## config.mk

```make
export PLATFORM = ihp-sg13g2
export DESIGN_NAME = fir_coeff_loader_flat
export DESIGN_NICKNAME = d
export VERILOG_FILES = /design/src/rtl/fir_coeff_loader_if.sv /design/src/rtl/fir_coeff_loader.sv /design/src/flat_wrapper.sv
export SDC_FILE = /design/constraint.sdc
export NUM_CORES = 1
export LEC_CHECK = 0
export ABC_AREA = 1
export BUFFER_PORTS_ARGS = -buffer_cell sg13g2_buf_4
export CAP_MARGIN = 0
export CORE_MARGIN = 20
export CORE_UTILIZATION = 54
export DETAILED_ROUTE_END_ITERATION = 12
export GPL_TIMING_DRIVEN = 1
export PLACE_DENSITY = 0.95
export SYNTH_ARGS = -nofsm -noshare
export SYNTH_HDL_FRONTEND = slang
export SYNTH_SLANG_ARGS = --single-unit
```

## constraint.sdc

```tcl
create_clock -name sys_clk -period 2.05 [get_ports sys_clk]
set_clock_uncertainty 0.2 [all_clocks]
set_input_delay 0.1025 -clock sys_clk [delete_from_list [all_inputs] [get_ports sys_clk]]
set_output_delay 0.1025 -clock sys_clk [all_outputs]
set_load 0.05 [all_outputs]
```

## src/rtl/fir_coeff_loader_if.sv

```systemverilog
// Bundles the host command channel, the coefficient stream and the signal
// path's coefficient write port.
// master: host side plus signal path (drives commands and coefficients,
//         receives the write port).
// slave:  the loader.
interface fir_coeff_loader_if #(
    parameter int COEFF_W = 16,
    parameter int IDX_W   = 4
);
    logic               cmd_valid;
    logic               cmd_ready;
    logic [1:0]         cmd_axis;
    logic [1:0]         cmd_bank;
    logic               cmd_activate;

    logic               coeff_valid;
    logic               coeff_ready;
    logic [COEFF_W-1:0] coeff_data;

    logic               update_en;
    logic [1:0]         update_axis;
    logic [1:0]         update_bank;
    logic [IDX_W-1:0]   update_index;
    logic [COEFF_W-1:0] update_value;

    modport master (
        output cmd_valid, cmd_axis, cmd_bank, cmd_activate,
        output coeff_valid, coeff_data,
        input  cmd_ready, coeff_ready,
        input  update_en, update_axis, update_bank, update_index, update_value
    );

    modport slave (
        input  cmd_valid, cmd_axis, cmd_bank, cmd_activate,
        input  coeff_valid, coeff_data,
        output cmd_ready, coeff_ready,
        output update_en, update_axis, update_bank, update_index, update_value
    );
endinterface

```

## src/rtl/fir_coeff_loader.sv

```systemverilog
// Coefficient load sequencer for the three-axis 16-tap FIR signal path.
// Accepts a load command, streams one bank of coefficients into the signal
// path's write port and optionally switches the axis to the new bank once the
// signal path is idle. Loads into the bank currently in use are refused.
//
// Optional build macro: FIR_COEFF_LOADER_CHECKSUM_EN
//   defined   -> load_sum carries the modulo-2^COEFF_W sum of the last load
//   undefined -> load_sum is tied to zero, no accumulator
//
// state       | meaning
// ------------+---------------------------------------------------------
// S_IDLE      | cmd_ready high, waiting for a load command
// S_LOAD      | coeff_ready high, one write per coefficient handshake
// S_SWAP_WAIT | all taps written, waiting for available to switch bank
// S_DONE      | one-cycle completion pulse, back to S_IDLE next
module fir_coeff_loader #(
    parameter int NUM_TAPS = 16,
    parameter int COEFF_W  = 16
) (
    input  logic               sys_clk,
    input  logic               rst_n,
    fir_coeff_loader_if.slave  bus,
    input  logic               available,
    output logic [1:0]         x_bank,
    output logic [1:0]         y_bank,
    output logic [1:0]         z_bank,
    output logic               busy,
    output logic               done,
    output logic               err,
    output logic [COEFF_W-1:0] load_sum
);

    localparam int IDX_W = 4;
    localparam logic [IDX_W-1:0] LAST_IDX = IDX_W'(NUM_TAPS - 1);

    typedef enum logic [1:0] {
        S_IDLE,
        S_LOAD,
        S_SWAP_WAIT,
        S_DONE
    } state_t;

    state_t           state;
    logic [1:0]       axis_q;
    logic [1:0]       bank_q;
    logic             act_q;
    logic [IDX_W-1:0] idx_q;

    logic [1:0]       cur_bank;
    logic             cmd_bad;
    logic             cmd_seen;
    logic             cmd_accept;
    logic             coeff_take;

    // Active bank of the requested axis and the command accept/reject decision.
    always_comb begin
        cur_bank = 2'd0;
        case (bus.cmd_axis)
            2'd1:    cur_bank = x_bank;
            2'd2:    cur_bank = y_bank;
            2'd3:    cur_bank = z_bank;
            default: cur_bank = 2'd0;
        endcase
        cmd_bad    = (bus.cmd_axis == 2'd0) || (bus.cmd_bank == cur_bank);
        // cmd_ready is a register that is only high in S_IDLE, so it also
        // keeps the first cycle after reset release from taking a command.
        cmd_seen   = bus.cmd_valid && bus.cmd_ready;
        cmd_accept = cmd_seen && !cmd_bad;
        coeff_take = bus.coeff_valid && bus.coeff_ready;
    end

    // Sequencer: state, handshake readies, write port and bank registers.
    always_ff @(posedge sys_clk or negedge rst_n) begin
        if (!rst_n) begin
            state            <= S_IDLE;
            axis_q           <= 2'd0;
            bank_q           <= 2'd0;
            act_q            <= 1'b0;
            idx_q            <= '0;
            bus.cmd_ready    <= 1'b0;
            bus.coeff_ready  <= 1'b0;
            bus.update_en    <= 1'b0;
            bus.update_axis  <= 2'd0;
            bus.update_bank  <= 2'd0;
            bus.update_index <= '0;
            bus.update_value <= '0;
            x_bank           <= 2'd0;
            y_bank           <= 2'd0;
            z_bank           <= 2'd0;
            busy             <= 1'b0;
            done             <= 1'b0;
            err              <= 1'b0;
        end else begin
            bus.update_en <= 1'b0;
            done          <= 1'b0;
            err           <= 1'b0;

            case (state)
                S_IDLE: begin
                    bus.cmd_ready <= 1'b1;
                    if (cmd_seen) begin
                        if (cmd_bad) begin
                            err <= 1'b1;
                        end else begin
                            axis_q          <= bus.cmd_axis;
                            bank_q          <= bus.cmd_bank;
                            act_q           <= bus.cmd_activate;
                            idx_q           <= '0;
                            bus.cmd_ready   <= 1'b0;
                            bus.coeff_ready <= 1'b1;
                            busy            <= 1'b1;
                            state           <= S_LOAD;
                        end
                    end
                end

                S_LOAD: begin
                    if (coeff_take) begin
                        bus.update_en    <= 1'b1;
                        bus.update_axis  <= axis_q;
                        bus.update_bank  <= bank_q;
                        bus.update_index <= idx_q;
                        bus.update_value <= bus.coeff_data;
                        idx_q            <= idx_q + IDX_W'(1);
                        if (idx_q == LAST_IDX) begin
                            bus.coeff_ready <= 1'b0;
                            if (act_q) begin
                                state <= S_SWAP_WAIT;
                            end else begin
                                done  <= 1'b1;
                                state <= S_DONE;
                            end
                        end
                    end
                end

                S_SWAP_WAIT: begin
                    // The switch must not land mid-filter, so it waits for an
                    // idle signal path with no timeout.
                    if (available) begin
                        case (axis_q)
                            2'd1:    x_bank <= bank_q;
                            2'd2:    y_bank <= bank_q;
                            2'd3:    z_bank <= bank_q;
                            default: ;
                        endcase
                        done  <= 1'b1;
                        state <= S_DONE;
                    end
                end

                S_DONE: begin
                    busy          <= 1'b0;
                    bus.cmd_ready <= 1'b1;
                    state         <= S_IDLE;
                end

                default: begin
                    state <= S_IDLE;
                end
            endcase
        end
    end

`ifdef FIR_COEFF_LOADER_CHECKSUM_EN
    logic [COEFF_W-1:0] sum_q;

    // Running modulo-2^COEFF_W sum of the coefficients of the current load.
    always_ff @(posedge sys_clk or negedge rst_n) begin
        if (!rst_n) begin
            sum_q <= '0;
        end else if (cmd_accept) begin
            sum_q <= '0;
        end else if (coeff_take) begin
            sum_q <= sum_q + bus.coeff_data;
        end
    end

    assign load_sum = sum_q;
`else
    logic unused_accept;

    assign unused_accept = cmd_accept;
    assign load_sum      = '0;
`endif

endmodule
```

## src/flat_wrapper.sv

```systemverilog
// flat-port wrapper written by rule: the top's interface ports become plain ports
module fir_coeff_loader_flat 
#(
    parameter int NUM_TAPS = 16,
    parameter int COEFF_W  = 16
)
  (sys_clk, rst_n, available, x_bank, y_bank, z_bank, busy, done, err, load_sum, bus_cmd_valid, bus_cmd_axis, bus_cmd_bank, bus_cmd_activate, bus_coeff_valid, bus_coeff_data, bus_cmd_ready, bus_coeff_ready, bus_update_en, bus_update_axis, bus_update_bank, bus_update_index, bus_update_value);
  fir_coeff_loader_if #(.COEFF_W(COEFF_W)) bus_i ();
  input  logic sys_clk;
  input  logic rst_n;
  input  logic available;
  output logic [1:0] x_bank;
  output logic [1:0] y_bank;
  output logic [1:0] z_bank;
  output logic busy;
  output logic done;
  output logic err;
  output logic [COEFF_W-1:0] load_sum;
  input wire logic [$bits(bus_i.cmd_valid)-1:0] bus_cmd_valid;
  input wire logic [$bits(bus_i.cmd_axis)-1:0] bus_cmd_axis;
  input wire logic [$bits(bus_i.cmd_bank)-1:0] bus_cmd_bank;
  input wire logic [$bits(bus_i.cmd_activate)-1:0] bus_cmd_activate;
  input wire logic [$bits(bus_i.coeff_valid)-1:0] bus_coeff_valid;
  input wire logic [$bits(bus_i.coeff_data)-1:0] bus_coeff_data;
  output wire logic [$bits(bus_i.cmd_ready)-1:0] bus_cmd_ready;
  output wire logic [$bits(bus_i.coeff_ready)-1:0] bus_coeff_ready;
  output wire logic [$bits(bus_i.update_en)-1:0] bus_update_en;
  output wire logic [$bits(bus_i.update_axis)-1:0] bus_update_axis;
  output wire logic [$bits(bus_i.update_bank)-1:0] bus_update_bank;
  output wire logic [$bits(bus_i.update_index)-1:0] bus_update_index;
  output wire logic [$bits(bus_i.update_value)-1:0] bus_update_value;
  assign bus_i.cmd_valid = bus_cmd_valid;
  assign bus_i.cmd_axis = bus_cmd_axis;
  assign bus_i.cmd_bank = bus_cmd_bank;
  assign bus_i.cmd_activate = bus_cmd_activate;
  assign bus_i.coeff_valid = bus_coeff_valid;
  assign bus_i.coeff_data = bus_coeff_data;
  assign bus_cmd_ready = bus_i.cmd_ready;
  assign bus_coeff_ready = bus_i.coeff_ready;
  assign bus_update_en = bus_i.update_en;
  assign bus_update_axis = bus_i.update_axis;
  assign bus_update_bank = bus_i.update_bank;
  assign bus_update_index = bus_i.update_index;
  assign bus_update_value = bus_i.update_value;
  fir_coeff_loader #(.NUM_TAPS(NUM_TAPS), .COEFF_W(COEFF_W)) u_core (.sys_clk(sys_clk), .rst_n(rst_n), .bus(bus_i), .available(available), .x_bank(x_bank), .y_bank(y_bank), .z_bank(z_bank), .busy(busy), .done(done), .err(err), .load_sum(load_sum));
endmodule
```

# After elaboration in Yosys (flattened, before gate mapping)
# Index checks and enable logic that the tools add are counted.
word_totals:
  regBits: 47
  inputBits: 26
  out_inout_bits: 52
  wordCells: 82
classes:
  n_addsub: 1
  n_eq_ne: 16
  mux: 30
  bitwise: 1
  reduce_logical: 16
op_table:
  columns: ["operator", "count"]
  rows:
  - ["1-bit two-way mux", 15]
  - ["3-bit AND reduction", 5]
  - ["2-bit equality test, second input constant", 6]
  - ["4-bit two-way mux", 3]
  - ["2-bit two-way mux", 5]
  - ["5-bit AND reduction", 2]
  - ["1-bit one-hot mux with 2 select lines", 4]
  - ["2-bit one-hot mux with 4 select lines", 1]
  - ["4-bit one-hot mux with 2 select lines", 1]
  - ["2-bit by 1-bit equality test with 1-bit output, second input constant", 3]
  - ["2-bit by 1-bit != test with 1-bit output, second input constant", 3]
  - ["2-bit one-hot mux with 3 select lines", 1]
  - ["4-bit by 1-bit adder with 4-bit output, second input constant", 1]
  - ["4-bit equality test, second input constant", 1]
  - ["2-bit zero test", 2]
  - ["2-bit != test, second input constant", 2]
  - ["4-bit AND reduction", 1]
  - ["2-bit nonzero test", 2]
  - ["2-bit equality test", 1]
  - ["1-bit logical AND", 2]
  - ["2-bit AND reduction", 1]
  - ["1-bit logical OR", 1]
  - ["1-bit inverter", 1]

# Longest topological paths before layout
# Gate-level depths: netlist of the first run.
depth:
  depth_word: 7
  depth_mapped: 11
  mapped_depth_nobuf: 11

# Least setup slack after synthesis of the first run
# Ideal clock, no wire load.
synth_timing:
  path_kind: "register -> register"
  start: "register u_core.z_bank[0]"
  end: "register u_core.bank_q[1]"
  setup_time_ns: 0.125
  arrival_time_ns: 0.990
  t_required_ns: 1.725
  path_slack_ns: 0.736
  stages_incl_launch_ff: 9
  n_path_buf: 1
  period_less_slack_ns: 1.314
  path_cell_list: "dfrbpq_1 -> nand3_1 -> nand4_1 -> nand2_1 -> nand2_2 -> nand3_1 -> buf_4 -> nor2_1 -> a21oi_1"
synth_between:
  elab_chain_len: 5
synth_lines:
  columns: ["item", "line_no", "rtl"]
  rows:
  - ["from (decl)", "fir_coeff_loader.sv:26", "output logic [1:0] z_bank,"]
  - ["from (signal assigned)", "fir_coeff_loader.sv:144", "2'd3: z_bank <= bank_q;"]
  - ["2-bit one-hot mux with 3 select lines", "fir_coeff_loader.sv:58", "case (bus.cmd_axis)"]
  - ["2-bit equality test", "fir_coeff_loader.sv:64", "cmd_bad = (bus.cmd_axis == 2'd0) || (bus.cmd_bank == cur_bank);"]
  - ["1-bit logical OR", "fir_coeff_loader.sv:64", null]
  - ["1-bit inverter (no source line)", null, null]
  - ["3-bit AND reduction (no source line)", null, null]
  - ["to (signal assigned)", "fir_coeff_loader.sv:106", "bank_q <= bus.cmd_bank;"]
  - ["to (decl)", "fir_coeff_loader.sv:45", "logic [1:0] bank_q;"]
# Every way passes these cells.
# A chain may end at the register's enable or synchronous reset.

# Worst setup path in the final report of the first run
layout_timing:
  start: "input port bus_cmd_axis[1]"
  end: "register u_core.axis_q[1]"
layout_between:
  elab_chain_len: 6
  word_cells_on_any_way: 9
  cone_classes: "eq/ne: 4; mux: 1; bitwise: 1; reduce/logical: 3"
layout_lines:
  columns: ["item", "line_no", "rtl"]
  rows:
  - ["from (decl)", "flat_wrapper.sv:20", "input wire logic [$bits(bus_i.cmd_axis)-1:0] bus_cmd_axis;"]
  - ["2-bit equality test or 2-bit by 1-bit equality test with 1-bit output (tied branches)", "fir_coeff_loader.sv:58", null]
  - ["2-bit one-hot mux with 3 select lines", "fir_coeff_loader.sv:58", null]
  - ["2-bit equality test", "fir_coeff_loader.sv:64", null]
  - ["1-bit logical OR", "fir_coeff_loader.sv:64", null]
  - ["1-bit inverter (no source line)", null, null]
  - ["3-bit AND reduction (no source line)", null, null]
  - ["to (signal assigned)", "fir_coeff_loader.sv:105", "axis_q <= bus.cmd_axis;"]
  - ["to (decl)", "fir_coeff_loader.sv:44", "logic [1:0] axis_q;"]
# Parallel ways exist; a longest one is shown, timed or not.

==> metrics.txt, run 1 <==
Clock Pin Slew Worst Setup and Hold Paths=40 ps; Num CTS Buffers=9; R2R Setup Slk=about 540 ps; die area=15200 µm²; I/O Pins=between 70 and 80; Yosys cell types=25; outcome=complete, no violations; TAP cells=0; maximum number of pins on one net before global-route repair=9; Worst Reg2Reg Path Length in Cells=7; post-CTS setup buffer count=0; Reg2Reg Launch Point=u_core.state[0]; placed cells=~270; dpl hpwl=5.87 mm; CP endpoint kind=flip-flop; hold_sp=u_core.bank_q[0]; ant diodes=0; Synth area leader=dfrbpq_1; Initial Util=between 50% and 60%; RSZ-0062 raised after global routing=false; Nets=between 300 and 400; number of antenna violations at the first check in global routing=0; Syn Inst Count=between 200 and 250; reg-to-reg endpoint=u_core.bus.update_value[10]; Static Leak=roughly 140 nW; most used cell, CP=nand3_1; CTS H-tree depth=3; global-route usage over all layers=under 10%; post-synth top area share=between 60% and 70%; GRT overflow=0; Data arrival, critical path=~1500 ps; TritonRoute pass-1 iters=4; P&R area growth vs syn=40.0%; row count=21; # setup viols final=0; Max FO, Critical Path=8; clock net sink count=47; Synth Area per Inst=about 18 µm²; CP Class=input port to flip-flop; Pwr Density=about 320 nW/µm²; crit path time final=roughly 1600 ps; slew margin rel.=about 87%; Top Family by Delay on Critical Path=buffers and inverters; share of layout cells above drive strength 1=approximately 27%; slowest stage delay, CP=about 350 ps; Root Buffer=buf_4; Final Hold Violating Endpoints=0; Post-Layout Cell Count=between 300 and 400; CTS tree=done; cts hold-fix bufs=26; fraction of the cycle the final worst path needs=just under 80%; Routability Congestion=a little under 0.6; Final ANT Viol Nets=0; Ys Warns=1; first-pass GRT wire length=about 13 mm; CP Buf/Inv Count=4; max cap viols=0; vias=1658; max-fanout violation count=0; Setup TNS=0 ps; Hold Path End=u_core.bank_q[0]; CP max stage cell=dlygate4sd3_1; number of DRC markers in iteration 0=77; Skew-Pair Late Insertion Delay=roughly 230 ps; max-slew violations=0; Required @ worst endpoint=roughly 2000 ps; post-CTS resize count=0; Min-Delay Path Depth=2; Via density=roughly 5.4; Remaining DRCs=0; clk buf depth=2; CP Cell Sequence=dlygate4sd3_1 > buf_4 > inv_4 > nand3_1 > nand3_1 > xnor2_1 > nand2_2 > nand3_1 > buf_1 > o21ai_1; drt wl/cell=27.3 µm; final WL=8.44 mm; core area=between 6000 and 7000 µm²; die width=between 100 and 150 µm; Die Y=approximately 120 µm; Yosys reg bits=47; Hold Crit Class=flip-flop to flip-flop; number of port buffers=61; synthesized area=approximately 3700 µm²; Worst Setup Start Kind=input port; vias in the first global route=between 1500 and 2000; Peak supply drop=2.04 mV; Synth area leaders=dfrbpq_1, mux2_1, nand2_1, a21oi_1, buf_1; Worst-Margin Slew=325 ps; f_max=roughly 630 MHz; post-synthesis sequential area ratio=61.6%
[flip-flops by register name, indices dropped and copies added (netlist names), 2 cells and up]
name,cells
u_core.bus.update_value,16
u_core.bus.update_index,4
u_core.idx_q,4
u_core.axis_q,2
u_core.bank_q,2
u_core.bus.update_axis,2
u_core.bus.update_bank,2
u_core.state,2
u_core.x_bank,2
u_core.y_bank,2
u_core.z_bank,2
[kinds of logic (layout without fill, tap and decap cells)]
family,count (synthesis),in the layout,share of synthesized area (%)
AO/OA/AOI/OAI,28,28,6.89
flip-flops,47,47,61.6
multiplexers,17,17,8.30
other,1,16,0.194
buffers and inverters,41,131,7.42
XOR/XNOR,1,1,0.388
AND/OR/NAND/NOR,69,69,15.2
[worst max-delay path by stage]
stage	from	to	slack, ps	cells after the start
floorplan	u_core.z_bank[0]	u_core.bank_q[1]	740	8
global route	bus_cmd_axis[0]	u_core.axis_q[1]	360	9
detailed placement	u_core.z_bank[0]	u_core.axis_q[1]	590	7
global placement	bus_cmd_axis[1]	u_core.bank_q[1]	620	10
CTS	bus_cmd_axis[1]	u_core.axis_q[1]	470	10
finish	bus_cmd_axis[1]	u_core.axis_q[1]	460	10
[per-stage QoR]
stage	utilization (%)	total power (W)	cell area [µm²]	worst slack [ps]	hold slack, ps
3_5_place_dp	70.9	0.00131	4680	585	86.5
5_1_grt	79.4	0.00173	5240	356	121
3_3_place_gp	70.9	0.00131	4680	624	78.5
2_1_floorplan	-	0.00127	3850	736	-0.492
6_report	79.4	0.00169	5240	464	99.2
4_1_cts	79.4	0.00169	5240	467	100
[layout by cell type (no fill, tap or decap), drive strengths merged, types with 2 or more instances in the layout]
cell / count
buf: 83
dfrbpq: 47
nand2: 29
dlygate4sd3: 26
inv: 22
nor2: 19
mux2: 17
tielo: 16
a21oi: 14
nand3: 13
o21ai: 12
and2: 2
nand2b: 2
a22oi: 2
nor2b: 2
[routing by layer]
layer	track usage [%]	wire length (µm)	vias to the layer above
Metal1	-	-	879
Metal2	20.7	4370	746
Metal3	12.4	3840	33
Metal4	0	221	0
Metal5	0	0	-
[worst reg2reg max path: stages, from the launching register on]
cell and delay, ps:
dfrbpq_1 210, inv_1 70, nor2_2 100, inv_1 70, nor2_2 110, buf_1 170, buf_1 240, mux2_1 230
[synthesized netlist by cell type]
| cell type | n |
|---|---|
| a21oi_1 | 14 |
| a22oi_1 | 2 |
| and2_1 | 2 |
| buf_1 | 17 |
| buf_2 | 2 |
| buf_4 | 1 |
| dfrbpq_1 | 47 |
| inv_1 | 19 |
| inv_2 | 1 |
| inv_4 | 1 |
| mux2_1 | 16 |
| mux2_2 | 1 |
| nand2_1 | 24 |
| nand2_2 | 5 |
| nand2b_1 | 2 |
| nand3_1 | 13 |
| nand4_1 | 1 |
| nor2_1 | 17 |
| nor2_2 | 2 |
| nor2b_1 | 1 |
| nor2b_2 | 1 |
| nor3_1 | 1 |
| o21ai_1 | 12 |
| tielo | 1 |
| xnor2_1 | 1 |
[area by class of cell]
cell class / instances / area (µm²)
tie cells: 16 / 116
fillers: 235 / 1360
inverters: 21 / 122
multi-input cells: 115 / 1150
clock inverters: 1 / 5.44
flip-flops and latches: 47 / 2300
repair buffers: 100 / 1410
clock buffers: 9 / 131
[report_power, final]
part | total (W) | internal, W | switching, W
clock | 0.000359 | 0.000163 | 0.000196
sequential | 0.00122 | 0.00122 | 0
combinational | 0.000111 | 0.0000525 | 0.0000587
No activity file was read; power rests on OpenSTA's default activity.
==> inputs of run 2 (changes only) <==
CORE_UTILIZATION = 50   (was 54)
PLACE_DENSITY = 0.92   (was 0.95)
clock period = 1.55 ns   (was 2.05 ns; I/O delays follow)
==> run 2 against run 1 <==
Effect of this change: clock-buffer cell count unchanged; largest cell class unchanged; sequential power is 32% higher; register-to-register slack got worse by 390 ps; setup slack worse by 320 ps; power grew 32%; first-iteration DRC count decreased by 29%; non-clock buffer count increased by 6; largest power group unchanged.
==> metrics.txt, run 2 (same netlist as run 1, synthesis figures left out) <==
Peak supply drop=3.91 mV (+91%); CP Cell Sequence=dlygate4sd3_1 > buf_4 > inv_4 > nand3_1 > nand3_1 > nand2_1 > nand2_1 > nand2_2 > nand3_1 > buf_2 > buf_1 > mux2_2; CP endpoint kind=flip-flop; core area=7150 µm² (+8.4%); CTS tree=done; Data arrival, critical path=1320 ps (-160 ps); max cap viols=0 (unchanged); Nets=342 (+1.8%); vias in the first global route=1861 (+5.9%); Sw Share=14.8% (-0.29 points); Via density=5.24 (-2.3%); vias=1651 (-0.42%); Remaining DRCs=0 (unchanged); CTS H-tree depth=3 (unchanged); Worst Reg2Reg Path Length in Cells=8 (+1); Hold Crit Class=flip-flop to flip-flop; Reg2Reg Launch Point=u_core.state[0]; I/O Pins=78 (unchanged); number of DRC markers in iteration 0=55 (-29%); largest register by flop count=u_core.bus.update_value; most used cell, CP=nand3_1; Root Buffer=buf_4; internal power=0.00189 W (+32%); row count=22 (+4.8%); Top Family by Delay on Critical Path=buffers and inverters; die width=126 µm (+2.6%); number of port buffers=61 (unchanged); clk buf depth=2 (unchanged); Static Leak=162 nW (+19%); Top Registers=u_core.bus.update_value (16), u_core.bus.update_index (4), u_core.idx_q (4); worst setup path start=bus_cmd_axis[1]; Final ANT Viol Nets=0 (unchanged); CP Class=input port to flip-flop; Comb pwr share=6.6% (about the same); placed cell area=4720 µm² (+1.0%); final WL=8.25 mm (-2.3%); slew margin rel.=88.9% (+1.8 points); sequential share of power=72.4% (+0.3 points); post-CTS resize count=0 (unchanged); # setup viols final=0 (unchanged); fin area=5310 µm² (+1.4%); TAP cells=0 (unchanged); first-pass GRT wire length=12.5 mm (-3.9%); TritonRoute pass-1 iters=4 (unchanged); Max FO, Critical Path=5 (-3); die area=16000 µm² (+5.4%); ant diodes=0 (unchanged); worst hold slack=101 ps (+1.74 ps); most frequent cells in the layout=buf_4, dfrbpq_1, dlygate4sd3_1; Sequential Area=2300 µm² (unchanged); Setup TNS=0 ps (unchanged); Worst-Margin Slew=279 ps (-45.2 ps); Die Y=126 µm (+2.6%); Routability Congestion=0.578 (-1.7%); f_max=about 700 MHz; RSZ-0062 raised after global routing=false; outcome=complete, no violations; R2R Setup Slk=150 ps (-390 ps); P&R area growth vs syn=41.9%; Psw=0.000329 W (+29%); Skew-Pair Late Insertion Delay=230 ps (about the same); reg-to-reg endpoint=u_core.bus.update_value[5]; GRT overflow=0 (unchanged); number of flip-flops in the largest register=16 (unchanged); Clock power frac=21.1% (-0.2 points); Initial Util=52.3% (-4.4 points); fraction of the cycle the final worst path needs=90.5%; clock net sink count=47 (unchanged); max-slew violations=0 (unchanged); Hold Path End=u_core.bus.update_index[0]; global-route usage over all layers=7.23% (-0.79 points); area of the multi-input gates=1150 µm² (unchanged); maximum number of pins on one net before global-route repair=9 (unchanged); CP Buf/Inv Count=5 (+1); CP max stage cell=dlygate4sd3_1; dpl hpwl=6.24 mm (+6.4%); most common cell after layout, fill and taps aside=buf_4; Final Hold Violating Endpoints=0 (unchanged); Min-Delay Path Depth=2 (unchanged); drt wl/cell=26.2 µm (-4.1%); Required @ worst endpoint=1470 ps (-480 ps); number of antenna violations at the first check in global routing=0 (unchanged); Num CTS Buffers=9 (unchanged); Clock Pin Slew Worst Setup and Hold Paths=50 ps (about the same); max-fanout violation count=0 (unchanged); Pwr Density=419 nW/µm² (+30%); slowest stage delay, CP=360 ps (about the same); hold_sp=u_core.bus.update_index[0]; fillers=299 (+27%); Worst Setup Start Kind=input port; share of layout cells above drive strength 1=27.6% (+0.76 points); crit path time final=~1400 ps
[run 2: cell types whose count changed in the layout (fill, tap and decap cells not counted), sizes merged]
cell,before,now
buf,83,89
[run 2: worst max-delay path by stage]
stage / depth (start not counted) / to
final: 12 / u_core.act_q
after global routing: 13 / u_core.axis_q[0]
after CTS: 11 / u_core.bank_q[1]
after detailed placement: 9 / u_core.axis_q[0]
after global placement: 9 / u_core.axis_q[1]
after floorplan: 8 / u_core.bank_q[1]
[run 2: power by group through the flow]
stage,logic (W),registers [W],clock network (W)
after global routing,0.000155,0.00160,0.000522
after floorplan,0.0000524,0.00163,0
final,0.000146,0.00161,0.000468
after detailed placement,0.000103,0.00163,0
after CTS,0.000143,0.00161,0.000485
after global placement,0.000100,0.00163,0
[run 2: area by class of cell]
| type | instances | share of cell area (%) |
|---|---|---|
| sequential | 47 | 43.4 |
| timing repair buffer | 106 | 27.9 |
| multi-input combinational | 115 | 21.7 |
| clock buffer | 9 | 2.46 |
| inverter | 21 | 2.29 |
| tie | 16 | 2.19 |
| clock inverter | 1 | 0.103 |
[run 2: tightest hold or removal path, delay by kind of cell, from the launching register on]
family,cells,cell delay (ps)
compound gates,1,50
buf+inv,1,40
flops,1,180
[run 2: routing by layer]
metal	vias up	track usage, %	wire length (µm)
Metal1	890	-	-
Metal2	744	17.2	4060
Metal3	17	12.3	4110
Metal4	0	0	76
Metal5	-	0	0
[run 2: through the flow]
step / cells / setup WS (ps) / total power [W] / utilization (%)
after CTS: 312 / 34.5 / 0.00223 / 73.9
after floorplan: 219 / 236 / 0.00168 / -
after detailed placement: 276 / 151 / 0.00173 / 66.1
after global placement: 276 / 219 / 0.00173 / 66.1
after global routing: 315 / 42.7 / 0.00228 / 74.3
final: 315 / 147 / 0.00222 / 74.3
[run 2: timing repair]
action / 4_1_cts / 5_1_grt
setup endpoints to repair: 0 / 8
hold buffers: 26 / 0
setup buffers: 0 / 3
endpoints found under the hold margin: 39 / 0
==> inputs of run 3 (changes only) <==
CORE_UTILIZATION = 35   (was 50)
PLACE_DENSITY = 0.7   (was 0.92)
==> run 3 against run 2 <==
Effect of this change: global-route usage decreased by 1.8 points; non-clock buffer count shrank 6; power hardly changed; sequential share of layout area grew 0.66 points; largest cell class unchanged.
==> metrics.txt, run 3 (same netlist as run 1, synthesis figures left out) <==
outcome=complete, no violations; Peak supply drop=2.71 mV (-31%); TritonRoute pass-1 iters=4 (unchanged); dpl hpwl=6.04 mm (-3.2%); Worst Setup Start Kind=input port; first-pass GRT wire length=11.8 mm (-5.3%); Required @ worst endpoint=1450 ps (-20 ps); Hold Crit Class=flip-flop to flip-flop; Clock Pin Slew Worst Setup and Hold Paths=50 ps (about the same); die width=143 µm (+13%); final WL=7.84 mm (-4.9%); Layout Utilization=51.5% (-23 points); core area=10100 µm² (+42%); worst hold slack=102 ps (+0.897 ps); CP max stage cell=dlygate4sd3_1; number of flip-flops in the largest register=16 (unchanged); vias=1624 (-1.6%); clock net sink count=47 (unchanged); Setup TNS=0 ps (unchanged); clk buf depth=2 (unchanged); global-route usage over all layers=5.38% (-1.8 points); CTS tree=done; WL Metal4=82 µm (+7.9%); I/O Pins=78 (unchanged); # setup viols final=0 (unchanged); Worst-Margin Slew=295 ps (+15.9 ps); number of antenna violations at the first check in global routing=0 (unchanged); GRT overflow=0 (unchanged); number of DRC markers in iteration 0=56 (+1.8%); fraction of the cycle the final worst path needs=94.6% (+4.2 points); most common cell after layout, fill and taps aside=buf_4; Via density=5.26 (+0.27%); CP Cell Sequence=dlygate4sd3_1 > buf_4 > inv_4 > nand3_1 > nand3_1 > xnor2_1 > nand2_2 > nand3_1 > buf_1 > o21ai_1; most used cell, CP=nand3_1; TAP cells=0 (unchanged); CP Class=input port to flip-flop; max-slew violations=0 (unchanged); Die Y=143 µm (+13%); Routability Congestion=0.529 (-8.5%); post-CTS setup buffer count=0 (unchanged); Root Buffer=buf_4; fillers=575 (+92%); slowest stage delay, CP=350 ps (about the same); P&R area growth vs syn=39.8%; drt wl/cell=25.4 µm (-3.0%); placed cells=274 (-0.72%); Skew-Pair Late Insertion Delay=230 ps (about the same); largest register by flop count=u_core.bus.update_value; Data arrival, critical path=1360 ps (+40 ps); Worst Reg2Reg Path Length in Cells=7 (-1); ant diodes=0 (unchanged); number of port buffers=61 (unchanged); Static Leak=346 nW (+110%); Max FO, Critical Path=8 (+3); Min-Delay Path Depth=2 (unchanged); RSZ-0062 raised after global routing=false; Final Hold Violating Endpoints=0 (unchanged); CTS H-tree depth=3 (unchanged); Initial Util=36.9% (-15 points); max-fanout violation count=0 (unchanged); f_max=682 MHz (-4.4%); row count=26 (+18%); Top Registers=u_core.bus.update_value (16), u_core.bus.update_index (4), u_core.idx_q (4); Pwr Density=425 nW/µm² (+1.5%); most frequent cells in the layout=buf_4, dfrbpq_1, dlygate4sd3_1; Num CTS Buffers=9 (unchanged); top sig layer=Metal4; Final ANT Viol Nets=0 (unchanged); share of layout cells above drive strength 1=26.9% (-0.76 points); maximum number of pins on one net before global-route repair=9 (unchanged); post-CTS resize count=0 (unchanged); Remaining DRCs=0 (unchanged); max cap viols=0 (unchanged); CP endpoint kind=flip-flop; Post-Layout Cell Count=309 (-1.9%); vias in the first global route=1729 (-7.1%); Metal3 wire length=3.82 mm (-7.0%); die area=20600 µm² (+28%); crit path time final=1470 ps (+64.4 ps); Nets=336 (-1.8%); WL Metal2=3.94 mm (-3.1%); slew margin rel.=88.2% (-0.63 points)
[run 3: metal layers]
metal | GRT usage (%) | vias up
Metal4 | 0 | 0
Metal3 | 9.45 | 18
Metal1 | - | 882
Metal5 | 0 | -
Metal2 | 12.4 | 724
[run 3: critical path: cells and delay by family]
kind | cells | cell delay (ps)
AO/OA/AOI/OAI | 1 | 110
XOR/XNOR | 1 | 120
buffers and inverters | 4 | 680
AND/OR/NAND/NOR | 4 | 370
[run 3: cell type report]
class / count / area (µm²) / area share (%)
clock buffers: 9 / 131 / 2.50
clock inverters: 1 / 5.44 / 0.104
inverters: 21 / 122 / 2.33
multi-input cells: 115 / 1150 / 22.0
flip-flops and latches: 47 / 2300 / 44.0
tie cells: 16 / 116 / 2.22
repair buffers: 100 / 1400 / 26.8
[run 3: worst paths after layout]
kind	from	to	slack, ps
max in group asynchronous	rst_n	u_core.bus.update_value[8]	450
worst min-delay path	u_core.bank_q[0]	u_core.bank_q[0]	100
min in group asynchronous	rst_n	u_core.state[0]	220
worst min register to register	u_core.bank_q[0]	u_core.bank_q[0]	100
worst max register to register	u_core.z_bank[0]	u_core.axis_q[1]	210
worst max-delay path	bus_cmd_axis[1]	u_core.axis_q[1]	80
[run 3: through the flow]
stage          area, µm²  setup WS, ps  total power, W
2_1_floorplan       3850           236         0.00168
3_3_place_gp        4680           255         0.00173
3_5_place_dp        4680           224         0.00173
4_1_cts             5230           106         0.00224
5_1_grt             5230          6.66         0.00229
6_report            5230          83.0         0.00222
[run 3: report_power, final]
| part | switching [W] | total (W) | internal [W] |
|---|---|---|---|
| Sequential | 0 | 0.00161 | 0.00161 |
| Clock | 0.000254 | 0.000469 | 0.000215 |
| Combinational | 0.0000753 | 0.000145 | 0.0000692 |
[run 3: repair_timing]
item                                   CTS  global route
hold buffers                            25             0
setup endpoints to repair                0             0
endpoints found under the hold margin   31             0
